===== config.mk =====
export PLATFORM = ihp-sg13g2
export DESIGN_NAME = serial_adder_flat
export DESIGN_NICKNAME = d
export VERILOG_FILES = /design/src/rtl/serial_adder_if.sv /design/src/rtl/serial_adder.sv /design/src/flat_wrapper.sv
export SDC_FILE = /design/constraint.sdc
export NUM_CORES = 1
export LEC_CHECK = 0
export BUFFER_PORTS_ARGS = -buffer_cell sg13g2_buf_2
export CAP_MARGIN = 20
export CORE_MARGIN = 20
export CORE_UTILIZATION = 55
export DETAILED_ROUTE_END_ITERATION = 10
export PLACE_DENSITY = 0.8
export SLEW_MARGIN = 20
export SYNTH_ARGS = -nofsm -noshare
export SYNTH_HDL_FRONTEND = slang
export SYNTH_SLANG_ARGS = --single-unit

===== constraint.sdc =====
create_clock -name clk -period 0.9 [get_ports clk]
set_input_delay 0.225 -clock clk [delete_from_list [all_inputs] [get_ports clk]]
set_output_delay 0.225 -clock clk [all_outputs]
set_load 0.02 [all_outputs]

===== src/rtl/serial_adder_if.sv =====
// Operand/result bundle for serial_adder. The ovf signal exists only when
// SERIAL_ADDER_OVF_EN is defined.
interface serial_adder_if #(parameter int WIDTH = 8);
  logic             start;
  logic [WIDTH-1:0] a;
  logic [WIDTH-1:0] b;
  logic             cin;
  logic             busy;
  logic             done;
  logic [WIDTH-1:0] sum;
  logic             carry;
`ifdef SERIAL_ADDER_OVF_EN
  logic             ovf;
`endif

  modport master (
    output start, a, b, cin,
    input  busy, done, sum, carry
`ifdef SERIAL_ADDER_OVF_EN
    , input ovf
`endif
  );

  modport slave (
    input  start, a, b, cin,
    output busy, done, sum, carry
`ifdef SERIAL_ADDER_OVF_EN
    , output ovf
`endif
  );
endinterface


===== src/rtl/serial_adder.sv =====
// Bit-serial adder: one full-adder cell plus carry flop, LSB first, WIDTH clocks.
// Define SERIAL_ADDER_OVF_EN to add a registered signed-overflow output.
module serial_adder #(
  parameter int WIDTH = 8
) (
  input  logic          clk,
  input  logic          rst_n,
  serial_adder_if.slave bus
);
  localparam int CW = (WIDTH > 1) ? $clog2(WIDTH) : 1;

  typedef enum logic [1:0] {IDLE, RUN, DONE} state_t;

  state_t           state, state_nx;
  logic [WIDTH-1:0] a_sh, b_sh, res_sh, sum_r;
  logic             c_r, carry_r;
  logic [CW-1:0]    cnt;
  logic             s_bit, c_nx, last;
`ifdef SERIAL_ADDER_OVF_EN
  logic             ovf_r;
`endif

  // The single full-adder cell
  assign s_bit = a_sh[0] ^ b_sh[0] ^ c_r;
  assign c_nx  = (a_sh[0] & b_sh[0]) | (a_sh[0] & c_r) | (b_sh[0] & c_r);
  assign last  = (cnt == CW'(WIDTH - 1));

  always_ff @(posedge clk or negedge rst_n) begin
    if (!rst_n) state <= IDLE;
    else        state <= state_nx;
  end

  always_comb begin
    state_nx = state;
    case (state)
      IDLE:    if (bus.start) state_nx = RUN;
      RUN:     if (last)      state_nx = DONE;
      DONE:                   state_nx = IDLE;
      default:                state_nx = IDLE;
    endcase
  end

  always_ff @(posedge clk or negedge rst_n) begin
    if (!rst_n) begin
      a_sh    <= '0;
      b_sh    <= '0;
      res_sh  <= '0;
      c_r     <= 1'b0;
      cnt     <= '0;
      sum_r   <= '0;
      carry_r <= 1'b0;
`ifdef SERIAL_ADDER_OVF_EN
      ovf_r   <= 1'b0;
`endif
    end else begin
      case (state)
        IDLE: if (bus.start) begin
          a_sh   <= bus.a;
          b_sh   <= bus.b;
          c_r    <= bus.cin;
          cnt    <= '0;
          res_sh <= '0;
        end
        RUN: begin
          a_sh   <= a_sh >> 1;
          b_sh   <= b_sh >> 1;
          c_r    <= c_nx;
          res_sh <= {s_bit, res_sh[WIDTH-1:1]};
          cnt    <= cnt + 1'b1;
          // Final step: publish result including the bit computed this edge
          if (last) begin
            sum_r   <= {s_bit, res_sh[WIDTH-1:1]};
            carry_r <= c_nx;
`ifdef SERIAL_ADDER_OVF_EN
            ovf_r   <= c_r ^ c_nx;
`endif
          end
        end
        default: ;
      endcase
    end
  end

  assign bus.busy  = (state == RUN);
  assign bus.done  = (state == DONE);
  assign bus.sum   = sum_r;
  assign bus.carry = carry_r;
`ifdef SERIAL_ADDER_OVF_EN
  assign bus.ovf   = ovf_r;
`endif
endmodule

===== src/flat_wrapper.sv =====
// flat-port wrapper written by rule: the top's interface ports become plain ports
module serial_adder_flat 
#(
  parameter int WIDTH = 8
)
  (clk, rst_n, bus_start, bus_a, bus_b, bus_cin, bus_busy, bus_done, bus_sum, bus_carry);
  serial_adder_if #(.WIDTH(WIDTH)) bus_i ();
  input  logic clk;
  input  logic rst_n;
  input wire logic [$bits(bus_i.start)-1:0] bus_start;
  input wire logic [$bits(bus_i.a)-1:0] bus_a;
  input wire logic [$bits(bus_i.b)-1:0] bus_b;
  input wire logic [$bits(bus_i.cin)-1:0] bus_cin;
  output wire logic [$bits(bus_i.busy)-1:0] bus_busy;
  output wire logic [$bits(bus_i.done)-1:0] bus_done;
  output wire logic [$bits(bus_i.sum)-1:0] bus_sum;
  output wire logic [$bits(bus_i.carry)-1:0] bus_carry;
  assign bus_i.start = bus_start;
  assign bus_i.a = bus_a;
  assign bus_i.b = bus_b;
  assign bus_i.cin = bus_cin;
  assign bus_busy = bus_i.busy;
  assign bus_done = bus_i.done;
  assign bus_sum = bus_i.sum;
  assign bus_carry = bus_i.carry;
  serial_adder #(.WIDTH(WIDTH)) u_core (.clk(clk), .rst_n(rst_n), .bus(bus_i));
endmodule

== After elaboration in Yosys (flattened, before gate mapping) ==
Index checks and enable logic that the tools add are counted.
Storage, ports and cells
  output and inout port bits: 11
  bits in registers: 39
  logic and storage cells: 39
Cells by class
  reduce and logical (&&, ||, !) cells: 5
  equality and inequality tests: 5
  mux-type cells: 13
  $add $sub $neg: 1
  bitwise gates (word level): 7
Operator list (count)
  one-hot mux 8 bit (2 select lines): 3
  two-way mux 8 bit: 3
  one-hot mux 3 bit (2 select lines): 1
  AND reduction 2 bit: 3
  two-way mux 2 bit: 2
  one-hot mux 2 bit (2 select lines): 1
  adder 3 x 1 -> 3 bit (second input constant): 1
  bitwise AND 1 bit: 3
  == test 3 bit (second input constant): 1
  two-way mux 3 bit: 1
  == test 2 x 1 -> 1 bit (second input constant): 1
  == test 2 bit (second input constant): 1
  logical NOT 2 bit: 1
  != test 2 x 1 -> 1 bit (second input constant): 1
  != test 2 bit (second input constant): 1
  OR 1 bit: 2
  one-hot mux 1 bit (2 select lines): 1
  nonzero test 2 bit: 1
  XOR 1 bit: 2
  two-way mux 1 bit: 1

== Longest topological paths before layout ==
Gate-level depths: netlist of the first run.
  depth after elaboration: 4
  mapped depth: 5
  depth with buffers taken out: 4

== Worst setup path after synthesis of the first run ==
OpenSTA, ideal clock, no wires.
  kind: flip-flop to flip-flop
  start point: register u_core.state[1]
  end point: register u_core.b_sh[0]
  required time: 0.778 ns
  stages on the path, launching flop included: 6
  period minus slack after synthesis: 0.839 ns
  setup time: 0.122 ns
  data arrival time: 0.717 ns
  setup slack: 0.061 ns
  path buffers: 2
  path through: dfrbpq_1 nand2b_2 buf_8 buf_16 mux2_1 mux2_1
Between the ends
  longest elaborated chain between the ends: 3
  elaborated cells on any way between the ends: 6
RTL lines
  start: declaration: line serial_adder.sv:14  | state_t state, state_nx;
  start signal: assignment: line serial_adder.sv:30  | else state <= state_nx;
  == test 2 x 1 -> 1 bit / logical NOT 2 bit (equally long branches): line serial_adder.sv:56  | case (state)
  nonzero test 2 bit (no line) / != test 2 bit (equally long branches)
  AND reduction 2 bit (no line)
  end signal: assignment: line serial_adder.sv:59  | b_sh <= bus.b;
  end signal: assignment: line serial_adder.sv:66  | b_sh <= b_sh >> 1;
  end: declaration: line serial_adder.sv:15  | logic [WIDTH-1:0] a_sh, b_sh, res_sh, sum_r;
Parallel ways exist; a longest one is shown, timed or not.
A chain may end at the register's enable or synchronous reset.

== Worst setup path in the final report of the first run ==
  start point: register u_core.state[1]
  end point: register u_core.sum_r[7] (netlist: u_core.bus.sum[7])
Between the ends
  longest elaborated chain between the ends: 2
RTL lines
  == test 2 x 1 -> 1 bit: line serial_adder.sv:56
  AND reduction 2 bit (no line)
  end signal: assignment: line serial_adder.sv:72  | sum_r <= {s_bit, res_sh[WIDTH-1:1]};
  end: declaration: line serial_adder.sv:15
Every way passes these cells.

==> flow_summary.ini, run 1 <==
[run_status]
status = complete, but fails checks
violations = negative setup slack

[power]
sw_frac_of_total_pct = 22.4
p_switching_uw = 1350
power.internal_uw = 4670
clkPwrFrac_pct = 12.1
comb_power_share_pct = 31.2
p_leak_uw = 0.128
irDropWorstVdd_v = 0.0132
powerDensity_nw_per_um2 = 1560
pwr-share-seq_pct = 56.6

[cells_and_area]
finalNetCount = 221
instances_no_fill = 201
drive_gt1_share_pct = 31.8
fin_util_pct = 71.0
syn2layout_area_growth_pct = 20.9
final_cell_mix = mux2_1, dfrbpq_1, buf_2
antenna_cells = 0

[drt]
wl_per_cell_microns = 25.3
dr.pass1.iters = 3
routed_wirelength_mm = 5.10
vias = 1164
drtIter0Drc = 25
ant_nets = 0
viasPerCell = 5.79
drcViolationCount = 0

[critical_path]
critPathMaxFanout = 8
arrival_ns = 1.05
critPathSlowestCell = dfrbpq_2
crit_buf_inv = 2
end_kind = flop
critPathMaxStageDelay_ns = 0.19
setup.worst_path.start_class = flop
crit_type = flop to flop
path_cells = nand2b_2 > buf_1 > nor3_2 > buf_8 > mux2_1
path_delay_family = simple AND/OR/NAND/NOR gates
cp.required_ns = 1.00

[synth]
synthesis.nets = 156
ys_seq_area_share_pct = 58.2
ys_types = 23
synth-seq-cells = 38
yosysWarnings = 1
synthMuxAreaShare_pct = 22.9
synth_comb_area_leader = multiplexers
syn_area_per_cell_sq_um = 23.5
synthSimpleGateAreaFrac_pct = 7.88
synth_area_sq_um = 3200
synth_compound_area_share_pct = 4.42
synthCells = 136
synth_xor_area_share_pct = 0.908

[floorplanning]
ios = 31
fp.dieH_microns = 116
start_util_pct = 58.7
row_count = 19
die_w_microns = 116
core_sq_um = 5450
die_area_sq_um = 13500
n_tap_cell = 0

[sta]
fin_crit_sh_pct = 105
max_freq_ghz = 1.06
holdWs_ns = 0.188
fanout_violations = 0
min_period_ns = 0.945
rsz0062_at_grt = true
final_hold_viol_count = 0
finClkSkew_ns = 0.00362
fin_ws_ns = -0.0446
tightest_slew_ns = 0.219
slew_viol_final = 0
setup_viol = 24
slew_headroom_pct = 91.3

[clock_network]
cts_sinks = 38
path_clk_slew_ns = 0.04
cts_inserted_buffers = 9
ctsRootBufferMaster = buf_4
tritoncts = built
cts.path.max_buffers = 2
ctsHoldBuffers = 0
clkLatencyLatePin_ns = 0.22
htree_levels = 3

[placement]
pre_cts_ws_ns = -0.0384
portBuffers = 30
dp.cells = 182
dp_hpwl_mm = 3.98
gp_congestion = 0.520

[global_routing]
grt-ovfl-total = 0
antenna_found_initial = 0
grt_pass1_vias = 1293
grt_max_degree = 9
gr-usage-all-layers_pct = 5.57
grt_first_pass_wirelength_mm = 8.25

[job]
cap_violations = 0

[worst_hold_path]
hp-class = input pin to flop
## cells in the mapped netlist
| cell type | n | area, sq um |
|---|---|---|
| nand2b_2 | 2 | 29.0 |
| buf_8 | 2 | 47.2 |
| nand3_1 | 7 | 63.5 |
| buf_4 | 3 | 43.5 |
| a21oi_1 | 2 | 18.1 |
| nand4_1 | 1 | 10.9 |
| dfrbpq_1 | 38 | 1860 |
| mux2_2 | 3 | 59.9 |
| xnor2_1 | 2 | 29.0 |
| buf_16 | 1 | 45.4 |
| nor3_2 | 1 | 16.3 |
| buf_2 | 1 | 9.07 |
| nor2_1 | 3 | 21.8 |
| inv_1 | 7 | 38.1 |
| nand2_1 | 7 | 50.8 |
| nor2b_1 | 3 | 27.2 |
| o21ai_1 | 11 | 99.8 |
| a22oi_1 | 1 | 10.8 |
| and3_1 | 1 | 12.7 |
| or2_2 | 1 | 10.9 |
| and2_1 | 1 | 9.07 |
| a21o_1 | 1 | 12.7 |
| mux2_1 | 37 | 671 |
## tightest hold or removal path, cell delays in order
cell and delay (ns):
buf_2 0.06, nand2_1 0.04, o21ai_1 0.05
## per-layer routing
metal	wire length [microns]	up-vias	share of wire, %	track usage [%]
Metal5	0	-	0	0
Metal4	28	0	0.55	0
Metal3	2200	5	43	8.93
Metal2	2870	526	56	14.0
Metal1	-	633	-	-
## stage by stage
step	power (uW)	cell area [sq um]	TNS [ns]
finish	6020	3870	-0.522
global route	6320	3870	-2.12
CTS	5990	3800	-0.349
detailed placement	5140	3580	-0.0647
global placement	5060	3580	0
floorplan	4590	3200	0
## power groups by stage
stage               logic (uW)  registers (uW)  clock network, uW
floorplan                 1100            3490                  0
global placement          1650            3410                  0
detailed placement        1700            3440                  0
CTS                       1830            3410                745
global route              2040            3460                818
finish                    1880            3410                731
## flip-flops by register name (all words and copies together) (netlist names)
name              cells
u_core.bus.sum        8
u_core.bus.carry      1
u_core.state          2
u_core.c_r            1
u_core.res_sh         7
u_core.cnt            3
u_core.b_sh           8
u_core.a_sh           8
## cells by family after synthesis
logic type | count (synthesis)
AOI/OAI and AO/OA | 15
xor gates and xnor gates | 2
buffers and inverters | 14
DFF | 38
muxes | 40
and+or+nand+nor | 27
## worst paths after layout
| kind | from | to | slack [ns] | cells past startpoint |
|---|---|---|---|---|
| worst min-delay path | bus_b[7] | u_core.b_sh[7] | 0.19 | 3 |
| worst max-delay path | u_core.state[1] | u_core.bus.sum[7] | -0.04 | 5 |
| max in group asynchronous | rst_n | u_core.bus.sum[4] | 0.38 | 2 |
| worst min register to register | u_core.res_sh[1] | u_core.res_sh[1] | 0.29 | 2 |
| min in group asynchronous | rst_n | u_core.res_sh[6] | 0.23 | 1 |
| worst max register to register | u_core.state[1] | u_core.bus.sum[7] | -0.04 | 5 |
## cell type report
| cell class | count | area [sq um] |
|---|---|---|
| repair buffers | 61 | 650 |
| clock inverters | 2 | 10.9 |
| multi-input cells | 84 | 1160 |
| flip-flops and latches | 38 | 1860 |
| inverters | 7 | 50.8 |
| clock buffers | 9 | 131 |
| fillers | 243 | 1580 |
## timing repair
| action | in CTS | in global routing |
|---|---|---|
| resized for setup | 9 | 7 |
| setup buffers | 4 | 4 |
| endpoints found under the hold margin | 0 | 0 |
| endpoints found under the setup margin | 2 | 37 |
| pin swaps | 1 | 3 |
No activity file was read; power rests on OpenSTA's default activity.
==> inputs of run 2 (changes only) <==
==> constraint.sdc (replaced) <==
create_clock -name clk -period 1.15 [get_ports clk]
set_input_delay 0.2875 -clock clk [delete_from_list [all_inputs] [get_ports clk]]
set_output_delay 0.2875 -clock clk [all_outputs]
set_load 0.02 [all_outputs]
==> run 2 against run 1 <==
Compared with the run above: count of clock-buffer cells in the layout is the same; the flow now finishes without violations; worst hold slack gained 0.057 ns; routed wire length shrank 0.45%; clock skew grew 0.0034 ns; die area is the same; clock power shrank 20%; power shrank 25%; sequential share of layout area grew 3.1 points; first-iteration DRC count grew 92%; critical path depth shrank 2; via count shrank 0.52%.
==> flow_summary.ini, run 2 (same netlist as run 1, synthesis figures left out) <==
[run_status]
status = completed

[sta]
fin_crit_sh_pct = 93.9
holdWs_ns = 0.245
slew_viol_final = 0
fanout_violations = 0
fin_ws_ns = 0.0702
fin_tns_setup_ns = 0
tightest_slew_ns = 0.226
setup_viol = 0
slew_headroom_pct = 91.0
max_freq_ghz = 0.926
min_period_ns = 1.08
rsz0062_at_grt = false
final_hold_viol_count = 0
finClkSkew_ns = 0.00699

[power]
powerDensity_nw_per_um2 = 1240
p_leak_uw = 0.136
irDropWorstVdd_v = 0.00907

[clock_network]
cts_inserted_buffers = 9
tritoncts = built
htree_levels = 3
cts_resized = 0
clkLatencyLatePin_ns = 0.22
ctsRootBufferMaster = buf_4
cts_sinks = 38
path_clk_slew_ns = 0.04
cts.path.max_buffers = 2

[cells_and_area]
drive_gt1_share_pct = 26.7
syn2layout_area_growth_pct = 13.4
instances_no_fill = 187
final_cell_mix = dfrbpq_1, mux2_1, buf_2
fin_util_pct = 66.6
antenna_cells = 0
nFillCells = 263
finalNetCount = 207
final_common_cell = dfrbpq_1
multi_input_area_sq_um = 1150
seq_area_sq_um = 1860

[floorplanning]
core_sq_um = 5450
fp.dieH_microns = 116
die_w_microns = 116
ios = 31
row_count = 19
die_area_sq_um = 13500
start_util_pct = 58.7
n_tap_cell = 0

[critical_path]
end_kind = output port
crit_type = flop to output port
path_delay_family = flip-flops
critPathMaxStageDelay_ns = 0.23
setup.worst_path.start_class = flop
critPathSlowestCell = dfrbpq_1
critPathMaxFanout = 7
path_cells = nand2b_2 > inv_1 > buf_2
arrival_ns = 0.79
cp.required_ns = 0.86
crit_buf_inv = 2

[drt]
dr.pass1.iters = 4
ant_nets = 0
wl_per_cell_microns = 27.1
routed_wirelength_mm = 5.07
drtIter0Drc = 48
drcViolationCount = 0
viasPerCell = 6.19
vias = 1158

[job]
cap_violations = 0

[placement]
portBuffers = 30
dp.cells = 173
pre_cts_ws_ns = 0.147
gp_congestion = 0.521
dp_hpwl_mm = 3.98

[global_routing]
antenna_found_initial = 0
grt-ovfl-total = 0
grt_pass1_vias = 1256
gr-usage-all-layers_pct = 5.57
grt_max_degree = 9
grt_first_pass_wirelength_mm = 8.14

[worst_hold_path]
hp-class = input pin to flop
## run 2: changes by cell type in the layout (fill, tap and decap cells not counted), sizes merged
cell	before	now
buf	70	56
## run 2: path summary, 6_finish.rpt
kind / startpoint / to / slack, ns / cells after the start
worst max-delay path: u_core.state[1] / bus_busy / 0.07 / 3
worst min-delay path: bus_b[7] / u_core.b_sh[7] / 0.25 / 3
worst max register to register: u_core.state[1] / u_core.a_sh[2] / 0.09 / 4
worst min register to register: u_core.b_sh[7] / u_core.b_sh[7] / 0.30 / 2
max in group asynchronous: rst_n / u_core.a_sh[4] / 0.54 / 2
min in group asynchronous: rst_n / u_core.a_sh[7] / 0.31 / 1
## run 2: cell type report
type                       count  area share, %
sequential                    38           51.3
multi-input combinational     84           31.8
timing repair buffer          47           11.9
clock buffer                   9           3.60
inverter                       7           1.05
clock inverter                 2          0.300
## run 2: where the power goes
group          switching (uW)  internal (uW)  total, uW
Combinational             547            682       1230
Clock                     291            292        582
Sequential                206           2490       2690
Total                    1040           3460       4500
## run 2: metrics by stage
stage,cell area (sq um),total power (uW)
2_1_floorplan,3200,3590
3_3_place_gp,3460,3860
3_5_place_dp,3460,3920
4_1_cts,3610,4510
5_1_grt,3630,4710
6_report,3630,4500
## run 2: layer usage
| metal | vias to the layer above | global-route usage (%) | routed length, microns | share of wire [%] |
|---|---|---|---|---|
| Metal1 | 606 | - | - | - |
| Metal2 | 531 | 14.3 | 2820 | 56 |
| Metal3 | 21 | 8.70 | 2180 | 43 |
| Metal4 | 0 | 0 | 64 | 1.3 |
| Metal5 | - | 0 | 0 | 0 |
## run 2: worst min-delay path: stages
cell     delay [ns]
buf_2          0.06
nand2_1        0.04
o21ai_1        0.05
## run 2: repair_timing
action / CTS / global route
endpoints found under the setup margin: 0 / 1
hold buffers: 0 / 0
setup buffers: 0 / 3
==> inputs of run 3 (changes only) <==
--- a/config.mk
+++ b/config.mk
@@ -11,6 +11,8 @@
 export CORE_UTILIZATION = 55
 export DETAILED_ROUTE_END_ITERATION = 10
 export PLACE_DENSITY = 0.8
+export RECOVER_POWER = 100
+export SETUP_SLACK_MARGIN = 0.5
 export SLEW_MARGIN = 20
 export SYNTH_ARGS = -nofsm -noshare
 export SYNTH_HDL_FRONTEND = slang
==> run 3 against run 2 <==
Compared with the run above: routed wire length is 15% higher; via count rose by 10%; sequential share of layout area fell by 6.1 points; register-to-register slack is essentially flat; largest power group unchanged; combinational power is 38% higher.
==> flow_summary.ini, run 3 (same netlist as run 1, synthesis figures left out) <==
[power]
irDropWorstVdd_v = 0.0110
powerDensity_nw_per_um2 = 1240
p_leak_uw = 0.120

[drt]
ant_nets = 0
drtIter0Drc = 44
dr.pass1.iters = 4
vias = 1274
viasPerCell = 5.87
drcViolationCount = 0
routed_wirelength_mm = 5.83
wl_per_cell_microns = 26.9

[critical_path]
crit_type = flop to flop
critPathMaxFanout = 4
critPathMaxStageDelay_ns = 0.21
path_cells = buf_2 > nand2b_2 > buf_4 > buf_1 > mux2_2 > mux2_1
setup.worst_path.start_class = flop
cp.required_ns = 1.26
critPathSlowestCell = dfrbpq_1
arrival_ns = 1.16
path_delay_family = multiplexers
crit_buf_inv = 3
end_kind = flop

[placement]
gp_congestion = 0.524
portBuffers = 30
dp_hpwl_mm = 3.99
pre_cts_ws_ns = 0.0740

[floorplanning]
die_area_sq_um = 13500
row_count = 19
die_w_microns = 116
ios = 31
fp.dieH_microns = 116
core_sq_um = 5450
start_util_pct = 58.7
n_tap_cell = 0

[sta]
fin_crit_sh_pct = 91.1
min_period_ns = 1.05
fin_ws_ns = 0.103
finClkSkew_ns = 0.00625
fin_tns_setup_ns = 0
fanout_violations = 0
setup_viol = 0
rsz0062_at_grt = true
slew_viol_final = 0
final_hold_viol_count = 0
tightest_slew_ns = 0.254
slew_headroom_pct = 89.9
max_freq_ghz = 0.955

[cells_and_area]
finalNetCount = 232
drive_gt1_share_pct = 27.2
antenna_cells = 0
nFillCells = 216
final_cell_mix = mux2_1, buf_1, dfrbpq_1
syn2layout_area_growth_pct = 28.9

[global_routing]
antenna_found_initial = 0
grt-ovfl-total = 0
grt_pass1_vias = 1379
grt_first_pass_wirelength_mm = 9.32
grt_max_degree = 9
gr-usage-all-layers_pct = 6.32

[clock_network]
clkLatencyLatePin_ns = 0.23
htree_levels = 3
cts.path.max_buffers = 2
ctsRootBufferMaster = buf_4
cts_sinks = 38
cts_inserted_buffers = 9
path_clk_slew_ns = 0.04
tritoncts = built

[run_status]
status = completed

[job]
cap_violations = 0

[worst_hold_path]
hp-class = input pin to flop
## run 3: repair_timing
| action | in CTS | in global routing |
|---|---|---|
| setup buffers | 23 | 4 |
| endpoints found under the setup margin | 49 | 49 |
| resized for setup | 41 | 6 |
| hold endpoints to repair | 0 | 0 |
| pin swaps | 2 | 2 |
| hold buffers | 0 | 0 |
## run 3: power breakdown
part           switching [uW]  internal [uW]
Combinational             630           1070
Clock                     322            341
Sequential                243           2490
## run 3: final cells by class
| type | instances | area [sq um] | area share [%] |
|---|---|---|---|
| flip-flops and latches | 38 | 1860 | 45.2 |
| repair buffers | 72 | 875 | 21.2 |
| clock buffers | 14 | 167 | 4.05 |
| inverters | 7 | 50.8 | 1.23 |
| clock inverters | 2 | 10.9 | 0.264 |
| multi-input cells | 84 | 1160 | 28.0 |
## run 3: stage by stage
step | std cells | util [%] | instance area [sq um] | total power [uW] | hold slack [ns]
2_1_floorplan | 136 | - | 3270 | 3700 | 0.266
3_3_place_gp | 174 | 64.1 | 3490 | 3900 | 0.278
3_5_place_dp | 174 | 64.1 | 3490 | 3970 | 0.288
4_1_cts | 213 | 76.3 | 4160 | 5130 | 0.237
5_1_grt | 217 | 75.7 | 4120 | 5320 | 0.231
6_report | 217 | 75.7 | 4120 | 5100 | 0.244
## run 3: layer usage
metal	wire (microns)	GRT usage [%]	vias up
Metal4	70	0	0
Metal5	0	0	-
Metal2	3280	16.6	595
Metal3	2480	9.61	14
Metal1	-	-	665
## run 3: worst paths after layout
| path | startpoint | to | slack, ns | cells after the start |
|---|---|---|---|---|
| min in group asynchronous | rst_n | u_core.bus.sum[2] | 0.37 | 1 |
| worst min-delay path | bus_b[7] | u_core.b_sh[7] | 0.24 | 3 |
| worst max register to register | u_core.state[1] | u_core.b_sh[4] | 0.10 | 6 |
| worst min register to register | u_core.res_sh[7] | u_core.res_sh[6] | 0.30 | 2 |
| max in group asynchronous | rst_n | u_core.cnt[1] | 0.45 | 2 |
| worst max-delay path | u_core.state[1] | u_core.b_sh[4] | 0.10 | 6 |
## run 3: worst register-to-register path: stages (launching register included)
cell	delay, ns
dfrbpq_1	0.21
buf_2	0.10
nand2b_2	0.11
buf_4	0.10
buf_1	0.11
mux2_2	0.20
mux2_1	0.11
